## config.mk

```make
export PLATFORM = asap7
export DESIGN_NAME = jp_poller
export DESIGN_NICKNAME = d
export VERILOG_FILES = /design/src/rtl/jp_pkg.sv /design/src/rtl/jp_shadow4021.sv /design/src/rtl/jp_poller.sv
export SDC_FILE = /design/constraint.sdc
export NUM_CORES = 1
export LEC_CHECK = 0
export ABC_AREA = 1
export ABC_CLOCK_PERIOD_IN_PS = 690
export BUFFER_PORTS_ARGS = -buffer_cell BUFx2_ASAP7_75t_R
export CORE_ASPECT_RATIO = 0.7
export CORE_MARGIN = 1
export CORE_UTILIZATION = 25
export CORNER = BC
export CTS_BUF_LIST = BUFx2_ASAP7_75t_R
export DETAILED_ROUTE_END_ITERATION = 8
export PLACE_DENSITY = 0.41
export REMOVE_ABC_BUFFERS = 1
export SYNTH_ARGS = -nofsm -noshare
export SYNTH_HDL_FRONTEND = slang
export SYNTH_SLANG_ARGS = --single-unit
```

## constraint.sdc

```tcl
# times in ps, capacitances in fF
create_clock -name clk_25 -period 690 [get_ports clk_25]
set_input_delay 138 -clock clk_25 [delete_from_list [all_inputs] [get_ports clk_25]]
set_output_delay 138 -clock clk_25 [all_outputs]
set_load 1 [all_outputs]
```

## src/rtl/jp_pkg.sv

```systemverilog
// Shared definitions for the joypad poller: FSM encoding, button bit positions, timing defaults.
package jp_pkg;

    typedef enum logic [2:0] {
        ST_IDLE,
        ST_LATCH,
        ST_GAP,
        ST_CLK_HI,
        ST_CLK_LO,
        ST_COMMIT
    } poll_state_t;

    localparam int BTN_A      = 0;
    localparam int BTN_B      = 1;
    localparam int BTN_SELECT = 2;
    localparam int BTN_START  = 3;
    localparam int BTN_UP     = 4;
    localparam int BTN_DOWN   = 5;
    localparam int BTN_LEFT   = 6;
    localparam int BTN_RIGHT  = 7;

    localparam int NUM_PORTS = 2;

    // 25 MHz clock: 150 cycles = 6 us pad half-bit, 416667 cycles = 60 Hz poll rate
    localparam int CLK_DIV_DEFAULT     = 150;
    localparam int POLL_PERIOD_DEFAULT = 416667;

endpackage

```

## src/rtl/jp_shadow4021.sv

```systemverilog
// Emulated 4021 parallel-in/serial-out register presented to rp2a03 for one port.
module jp_shadow4021
    import jp_pkg::*;
(
    input  logic       clk_25,
    input  logic       rst,
    input  logic       latch,
    input  logic       shift_clk,
    input  logic [7:0] btn,
    output logic       data
);

    logic [7:0] shadow;
    logic       shift_clk_prev;

    // Latch has priority over a coincident clock edge; shifting back-fills with 1 (released).
    always_ff @(posedge clk_25 or posedge rst) begin
        if (rst) begin
            shadow         <= 8'hFF;
            shift_clk_prev <= 1'b1;
        end else begin
            shift_clk_prev <= shift_clk;
            if (latch) begin
                shadow <= ~btn;
            end else if (shift_clk && !shift_clk_prev) begin
                shadow <= {1'b1, shadow[7:1]};
            end
        end
    end

    assign data = shadow[0];

endmodule

```

## src/rtl/jp_poller.sv

```systemverilog
// Autonomous NES pad poller with debounced button images and emulated 4021 outputs to rp2a03.
// Optional: define JP_DISCONNECT_DETECT_EN to track pad presence and mask absent ports.
module jp_poller
    import jp_pkg::*;
#(
    parameter int CLK_DIV     = CLK_DIV_DEFAULT,
    parameter int POLL_PERIOD = POLL_PERIOD_DEFAULT
) (
    input  logic       clk_25,
    input  logic       rst,
    input  logic       poll_req,
    input  logic [1:0] pad_data_in,
    output logic       pad_latch_out,
    output logic       pad_clk_out,
    input  logic       emu_latch_in,
    input  logic [1:0] emu_clk_in,
    output logic [1:0] emu_data_out,
    output logic [7:0] btn1_out,
    output logic [7:0] btn2_out,
    output logic [1:0] connected_out,
    output logic       busy_out
);

    localparam int DIV_W   = (CLK_DIV > 1) ? $clog2(CLK_DIV) : 1;
    localparam int TIMER_W = (POLL_PERIOD > 1) ? $clog2(POLL_PERIOD) : 1;

    logic [1:0]         pad_sync1;
    logic [1:0]         pad_sync;
    logic [TIMER_W-1:0] timer_q;
    logic               tick;
    logic               start;
    poll_state_t        state;
    logic [DIV_W-1:0]   div_q;
    logic               div_end;
    logic               latch_half;
    logic [2:0]         bit_idx;
    logic [1:0][7:0]    temp_q;
    logic [1:0]         shadow_data;

    // Two-flop synchroniser; resets low so presence detection only trusts real pin activity.
    always_ff @(posedge clk_25 or posedge rst) begin
        if (rst) begin
            pad_sync1 <= 2'b00;
            pad_sync  <= 2'b00;
        end else begin
            pad_sync1 <= pad_data_in;
            pad_sync  <= pad_sync1;
        end
    end

    always_ff @(posedge clk_25 or posedge rst) begin
        if (rst) begin
            timer_q <= '0;
        end else if (tick) begin
            timer_q <= '0;
        end else begin
            timer_q <= timer_q + TIMER_W'(1);
        end
    end

    assign tick    = (timer_q == TIMER_W'(POLL_PERIOD - 1));
    assign start   = tick | poll_req;
    assign div_end = (div_q == DIV_W'(CLK_DIV - 1));

`ifdef JP_DISCONNECT_DETECT_EN
    logic [1:0] connected_q;

    always_ff @(posedge clk_25 or posedge rst) begin
        if (rst) begin
            connected_q <= 2'b00;
        end else begin
            connected_q <= connected_q | pad_sync;
        end
    end

    assign connected_out = connected_q;
`else
    assign connected_out = 2'b11;
`endif

    // Poll sequencer; LATCH spans two divider periods, tracked by latch_half.
    always_ff @(posedge clk_25 or posedge rst) begin
        if (rst) begin
            state         <= ST_IDLE;
            div_q         <= '0;
            latch_half    <= 1'b0;
            bit_idx       <= 3'd0;
            temp_q        <= '0;
            pad_latch_out <= 1'b0;
            pad_clk_out   <= 1'b1;
            busy_out      <= 1'b0;
            btn1_out      <= 8'h00;
            btn2_out      <= 8'h00;
        end else begin
            if (state == ST_IDLE || state == ST_COMMIT || div_end) begin
                div_q <= '0;
            end else begin
                div_q <= div_q + DIV_W'(1);
            end

            case (state)
                ST_IDLE: begin
                    if (start) begin
                        state         <= ST_LATCH;
                        busy_out      <= 1'b1;
                        pad_latch_out <= 1'b1;
                        latch_half    <= 1'b0;
                    end
                end
                ST_LATCH: begin
                    if (div_end) begin
                        latch_half <= ~latch_half;
                        if (latch_half) begin
                            state         <= ST_GAP;
                            pad_latch_out <= 1'b0;
                        end
                    end
                end
                ST_GAP: begin
                    if (div_end) begin
                        for (int p = 0; p < NUM_PORTS; p++) begin
                            temp_q[p][0] <= ~pad_sync[p];
                        end
                        bit_idx     <= 3'd1;
                        state       <= ST_CLK_HI;
                        pad_clk_out <= 1'b0;
                    end
                end
                ST_CLK_HI: begin
                    if (div_end) begin
                        state       <= ST_CLK_LO;
                        pad_clk_out <= 1'b1;
                    end
                end
                ST_CLK_LO: begin
                    if (div_end) begin
                        for (int p = 0; p < NUM_PORTS; p++) begin
                            temp_q[p][bit_idx] <= ~pad_sync[p];
                        end
                        if (bit_idx == 3'd7) begin
                            state <= ST_COMMIT;
                        end else begin
                            bit_idx     <= bit_idx + 3'd1;
                            state       <= ST_CLK_HI;
                            pad_clk_out <= 1'b0;
                        end
                    end
                end
                ST_COMMIT: begin
                    btn1_out <= temp_q[0] & {8{connected_out[0]}};
                    btn2_out <= temp_q[1] & {8{connected_out[1]}};
                    busy_out <= 1'b0;
                    state    <= ST_IDLE;
                end
                default: begin
                    state <= ST_IDLE;
                end
            endcase
        end
    end

    jp_shadow4021 u_shadow1 (
        .clk_25    (clk_25),
        .rst       (rst),
        .latch     (emu_latch_in),
        .shift_clk (emu_clk_in[0]),
        .btn       (btn1_out),
        .data      (shadow_data[0])
    );

    jp_shadow4021 u_shadow2 (
        .clk_25    (clk_25),
        .rst       (rst),
        .latch     (emu_latch_in),
        .shift_clk (emu_clk_in[1]),
        .btn       (btn2_out),
        .data      (shadow_data[1])
    );

    // An absent port always reads as released toward the CPU.
    assign emu_data_out = shadow_data | ~connected_out;

endmodule

```

==> qor.txt, run 1 <==
Die Y: 16.0 µm
Avg Cell Area, Syn: 0.140 µm²
Slew @ Worst Pin: 218 ps
via count: 4,542
Final nets: 627
post-detailed-route wirelength per cell: 1.91 µm
DR iter-0 viols: 95
CP Class: reg2reg
dpl ws: 378 ps
global-route wire length before repair: 2190 µm
Worst Path Arrival: 346 ps
M3 GRT Util: 7.83%
area grow syn2layout: 13.2%
Rel. slew slack: 32.0%
status: completed
setup violators final: 0
crit end category: flip-flop
register bit count reported by yosys: 91
vias per cell: 6.26
Clk pin slew, worst setup/hold paths: 33 ps
post-synth top area share: 49.1%
CP Max Fanout: 21
Die Footprint: 353 µm²
Power, Total: 0.000445 W
Hold Crit Class: reg2reg
GRT Overall Usage: 4.89%
# IOs: 31
total of fill cells in the finished design: 1,313
M2 global-route usage: 13.5%
number of remaining DRC errors: 0
VDD IR max: 1.24 mV
DRT Pass-1 Iters: 3
Post-synth top flop: DFFASRHQNx1
final critical-path required period: 294 ps
vias in the first global route: 4,154
clock buffer depth: 2
max-cap viol count: 0
core area: 275 µm²
hold_buf cts: 0
IO Port Bufs: 28
top cell type by total area after synthesis: DFFASRHQNx1
Max Clock Freq: 3400 MHz
pin count of the biggest net entering global routing: 54
Yosys warnings: 1
initial core utilization: 25.6%
gr ovfl total: 0
Skew-Pair Late Insertion Delay: 53 ps
Fin Clk Skew: 5.88 ps
unrepaired setup endpoints after global routing: false
Placer Congestion: 0.537
Synth Instances: 501
share of cells above drive strength 1: 17.6%
Die Wd: 22.0 µm
top cells by count, synth: DFFASRHQNx1 (91), INVx1 (85), NAND2x1 (59)
final hold violations: 0
root buffer cell: BUFx2
# diodes: 0
H-tree levels: 3
distinct cell type count after synthesis: 33
count of final max-slew check failures: 0
final worst setup slack: 396 ps
M4 GRT Util: 1.80%
CTS Buf Count: 9
hpwl dp: 1030 µm
WL final: 1380 µm
LEAKAGE: 35.4 nW
crit path launch type: flip-flop
row cnt: 51
Final TNS setup: 0 ps
Worst Hold Slack: 28.3 ps
Area contributors post-synth: DFFASRHQNx1 (49%), NAND2x1 (7.3%), AO21x1 (6.3%)
post-CTS sizing: 0
pwr dens: 5600 mW/mm²
CTS sink count: 91
CTS tree: done
Tcrit/Tclk final: 42.6%
ys async rst share: 100%
most instantiated library cell after synthesis: DFFASRHQNx1
sequential area share after synthesis: 49.1%
Cell Area, Synth: 70.3 µm²
antenna-violating nets left: 0
Post-CTS Setup Repair Bufs: 0
GRT Max-Usage Layer: M2
Req. time, crit path: 742 ps
placed cells by master (no fill, tap or decap), types with 2 or more instances in the layout:
master / n
AND2x2: 12
AND3x1: 30
AND4x1: 5
AO21x1: 51
AO32x1: 2
AOI21x1: 9
BUFx2: 37
DFFASRHQNx1: 91
INVx1: 84
INVx2: 9
INVx3: 2
INVx4: 3
INVx5: 2
NAND2x1: 59
NAND2x2: 4
NAND3x1: 9
NOR2x1: 47
NOR2x2: 6
NOR3x1: 2
OA211x2: 11
OA21x2: 7
OAI21x1: 22
OR2x2: 5
OR4x1: 7
TIEHIx1: 93
XOR2x2: 7
where the power goes:
group           total, W  switching (W)  internal, W
logic           0.000164       0.000103    0.0000613
registers       0.000184      0.0000187     0.000165
clock network  0.0000974      0.0000734    0.0000241
total           0.000445       0.000195     0.000250
registers in the layout, summed over array words and instances, names as in the netlist, 2 cells and up:
register          count
btn2_out              8
div_q                 8
temp_q               16
u_shadow2.shadow      8
state                 3
pad_sync              2
btn1_out              8
bit_idx               3
timer_q              19
pad_sync1             2
u_shadow1.shadow      8
worst max-delay path, cell delays in order, from the launching register on:
cell and delay, ps:
DFFASRHQNx1 62, INVx2 29, AND3x1 51, INVx1 69, AND3x4 49, INVx2 10, NOR2x1 9
kinds of logic after synthesis:
family,synth area share [%]
AND/OR/NAND/NOR,26.5
buffers and inverters,7.65
AO/OA/AOI/OAI,14.9
flip-flops,49.1
XOR/XNOR,1.82
other,0.0622
per-layer routing:
layer / vias up / routed length [µm]
M1: 1732 / -
M4: 20 / 78
M3: 143 / 562
M7: - / 0
M5: 0 / 24
M6: 0 / 0
M2: 2647 / 719
path summary, 6_finish.rpt:
kind                       slack, ps          from  depth (start not counted)           to
max in group asynchronous        456           rst                          3  pad_clk_out
setup / recovery                 396      state[0]                          6     div_q[6]
setup reg to reg                 396      state[0]                          6     div_q[6]
hold reg to reg                   28  pad_sync1[1]                          1  pad_sync[1]
min in group asynchronous        128           rst                          2    temp_q[4]
hold / removal                    28  pad_sync1[1]                          1  pad_sync[1]
through the flow:
stage          util (%)  cell area [µm²]  cells
4_1_cts            28.9             79.6    726
2_1_floorplan         -             73.2    579
6_report           28.9             79.6    726
3_3_place_gp       28.5             78.4    710
3_5_place_dp       28.5             78.4    710
5_1_grt            28.9             79.6    726
area by class of cell:
cell class                      instances  area [µm²]  area share (%)
Sequential cell                        91        34.5            43.3
Multi-Input combinational cell        302        30.4            38.2
Inverter                               93        4.26            5.35
Tie cell                               93        4.07            5.11
Tap cell                              102        2.97            3.74
Timing Repair Buffer                   29        2.19            2.75
Clock buffer                            9       0.656           0.824
Clock inverter                          7       0.554           0.696
Note: power is estimated with default switching activity, not from simulation.
==> inputs of run 2 (changes only) <==
ABC_CLOCK_PERIOD_IN_PS = 310   (was 690)
clock period = 310 ps   (was 690 ps; I/O delays follow)
==> run 2 against run 1 <==
Compared with the run above:
- cell area grew 1.0%
- via count is 0.35% higher
- die area unchanged
- routed wire length grew 1.5%
- first-iteration DRC count fell by 6.3%
- core utilization is 0.30 points higher
- highest routed layer unchanged
==> qor.txt, run 2 (synthesis gave the netlist of run 1 again) <==
status: completed
vias per cell: 6.19 (-1.0%)
hpwl dp: 1070 µm (+3.2%)
CTS sink count: 91 (unchanged)
Regs by FF count: timer_q (19), temp_q (16)
WL final: 1410 µm (+1.5%)
Post-CTS Setup Repair Bufs: 0 (unchanged)
CTS tree: done
LEAKAGE: 36.1 nW (+2.0%)
WHS Path Cells: 2 (+1)
Max Clock Freq: 4670 MHz (+38%)
max reg flops: 19 (unchanged)
Placer Congestion: 0.550 (+2.4%)
Tcrit/Tclk final: 69.0% (+26 points)
final critical-path required period: 214 ps (-80.3 ps)
H-tree levels: 3 (unchanged)
crit path launch type: flip-flop
Slew @ Worst Pin: 100 ps (-117 ps)
row cnt: 51 (unchanged)
most frequent cells in the layout: TIEHIx1 (93), DFFASRHQNx1 (91), INVx1 (84)
pwr dens: 12,400 mW/mm² (+120%)
final core utilization: 29.2% (+0.30 points)
setup violators final: 0 (unchanged)
VDD IR max: 2.73 mV (+120%)
DRT Pass-1 Iters: 4 (+1)
post-CTS sizing: 0 (unchanged)
final hold violations: 0 (unchanged)
initial core utilization: 25.6% (unchanged)
Fin Clk Skew: 5.45 ps (-0.425 ps)
Req. time, crit path: 348 ps (-394 ps)
area grow syn2layout: 14.4%
number of remaining DRC errors: 0 (unchanged)
Power, Total: 0.00100 W (+120%)
r2r worst-path depth: 8 (+2)
gr ovfl total: 0 (unchanged)
vias in the first global route: 4,138 (-0.39%)
Hold Crit Class: in2reg
core area: 275 µm² (unchanged)
commonest non-fill, non-tap cell in the layout: TIEHIx1
Die Y: 16.0 µm (unchanged)
Worst Path Arrival: 252 ps (-94 ps)
clock buffer depth: 2 (unchanged)
Final TNS setup: 0 ps (unchanged)
CP Max Fanout: 9 (-57%)
DR iter-0 viols: 89 (-6.3%)
crit end category: flip-flop
unrepaired setup endpoints after global routing: false
Skew-Pair Late Insertion Delay: 53 ps (about the same)
Rel. slew slack: 68.7% (+37 points)
CP Class: reg2reg
# diodes: 0 (unchanged)
Die Wd: 22.0 µm (unchanged)
root buffer cell: BUFx2
post-detailed-route wirelength per cell: 1.91 µm (+0.14%)
# IOs: 31 (unchanged)
count of final max-slew check failures: 0 (unchanged)
max-cap viol count: 0 (unchanged)
Worst R2R Setup Slack: 96 ps (-300 ps)
CTS Buf Count: 9 (unchanged)
share of cells above drive strength 1: 18.9% (+1.3 points)
IO Port Bufs: 28 (unchanged)
global-route wire length before repair: 2210 µm (+1.1%)
hold_buf cts: 0 (unchanged)
antenna-violating nets left: 0 (unchanged)
via count: 4,558 (+0.35%)
pin count of the biggest net entering global routing: 26 (-52%)
Biggest register: timer_q
Clk pin slew, worst setup/hold paths: 37 ps (+3 ps)
Die Footprint: 353 µm² (unchanged)
Final nets: 637 (+1.6%)
GRT Overall Usage: 4.97% (+0.074 points)
==> run 2: cell types whose count changed in the layout (fill, tap and decap cells not counted) <==
cell   before  now
BUFx2      37   42
BUFx3       0    6
INVx3       2    0
INVx4       3    4
==> run 2: worst max-delay path, stage by stage, from the launching register on <==
cell and delay (ps):
DFFASRHQNx1 60, INVx4 15, NOR2x2 15, NAND2x2 27
INVx4 12, NAND2x2 15, NOR2x2 20, AO21x1 24
NAND2x1 8
==> run 2: area by class of cell <==
type                            instances  area, µm²
Clock buffer                           10      0.729
Inverter                               93       4.26
Tap cell                              102       2.97
Fill cell                            1319        195
Timing Repair Buffer                   39       3.00
Sequential cell                        91       34.5
Clock inverter                          6      0.496
Multi-Input combinational cell        302       30.4
Tie cell                               93       4.07
==> run 2: power breakdown <==
part | switching, W | internal [W] | total (W)
registers | 0.0000410 | 0.000367 | 0.000408
logic | 0.000233 | 0.000140 | 0.000373
clock network | 0.000163 | 0.0000560 | 0.000219
total | 0.000437 | 0.000563 | 0.00100
==> run 2: through the flow <==
stage / instances / cell area [µm²] / setup slack, ps / hold slack [ps]
floorplan: 579 / 73.2 / -11.0 / 30.8
finish: 736 / 80.4 / 96.1 / 15.6
global route: 736 / 80.4 / 88.4 / 10.8
detailed placement: 716 / 78.9 / 104 / 32.1
CTS: 732 / 80.1 / 97.9 / 0.830
global placement: 716 / 78.9 / 104 / 31.8
==> run 2: metal layers <==
metal	track usage, %	vias up	wire length, µm
M1	-	1752	-
M2	13.4	2649	708
M3	8.32	136	598
M4	1.77	21	77
M5	1.08	0	22
M6	0	0	0
M7	0	-	0
==> run 2: worst paths after layout <==
| check | from | to |
|---|---|---|
| worst max-delay path | state[1] | temp_q[1] |
| worst min register to register | pad_sync1[1] | pad_sync[1] |
| worst max register to register | state[1] | temp_q[1] |
| worst min-delay path | emu_clk_in[0] | u_shadow1.shift_clk_prev |
| min in group asynchronous | rst | btn1_out[6] |
| max in group asynchronous | rst | u_shadow2.shadow[6] |
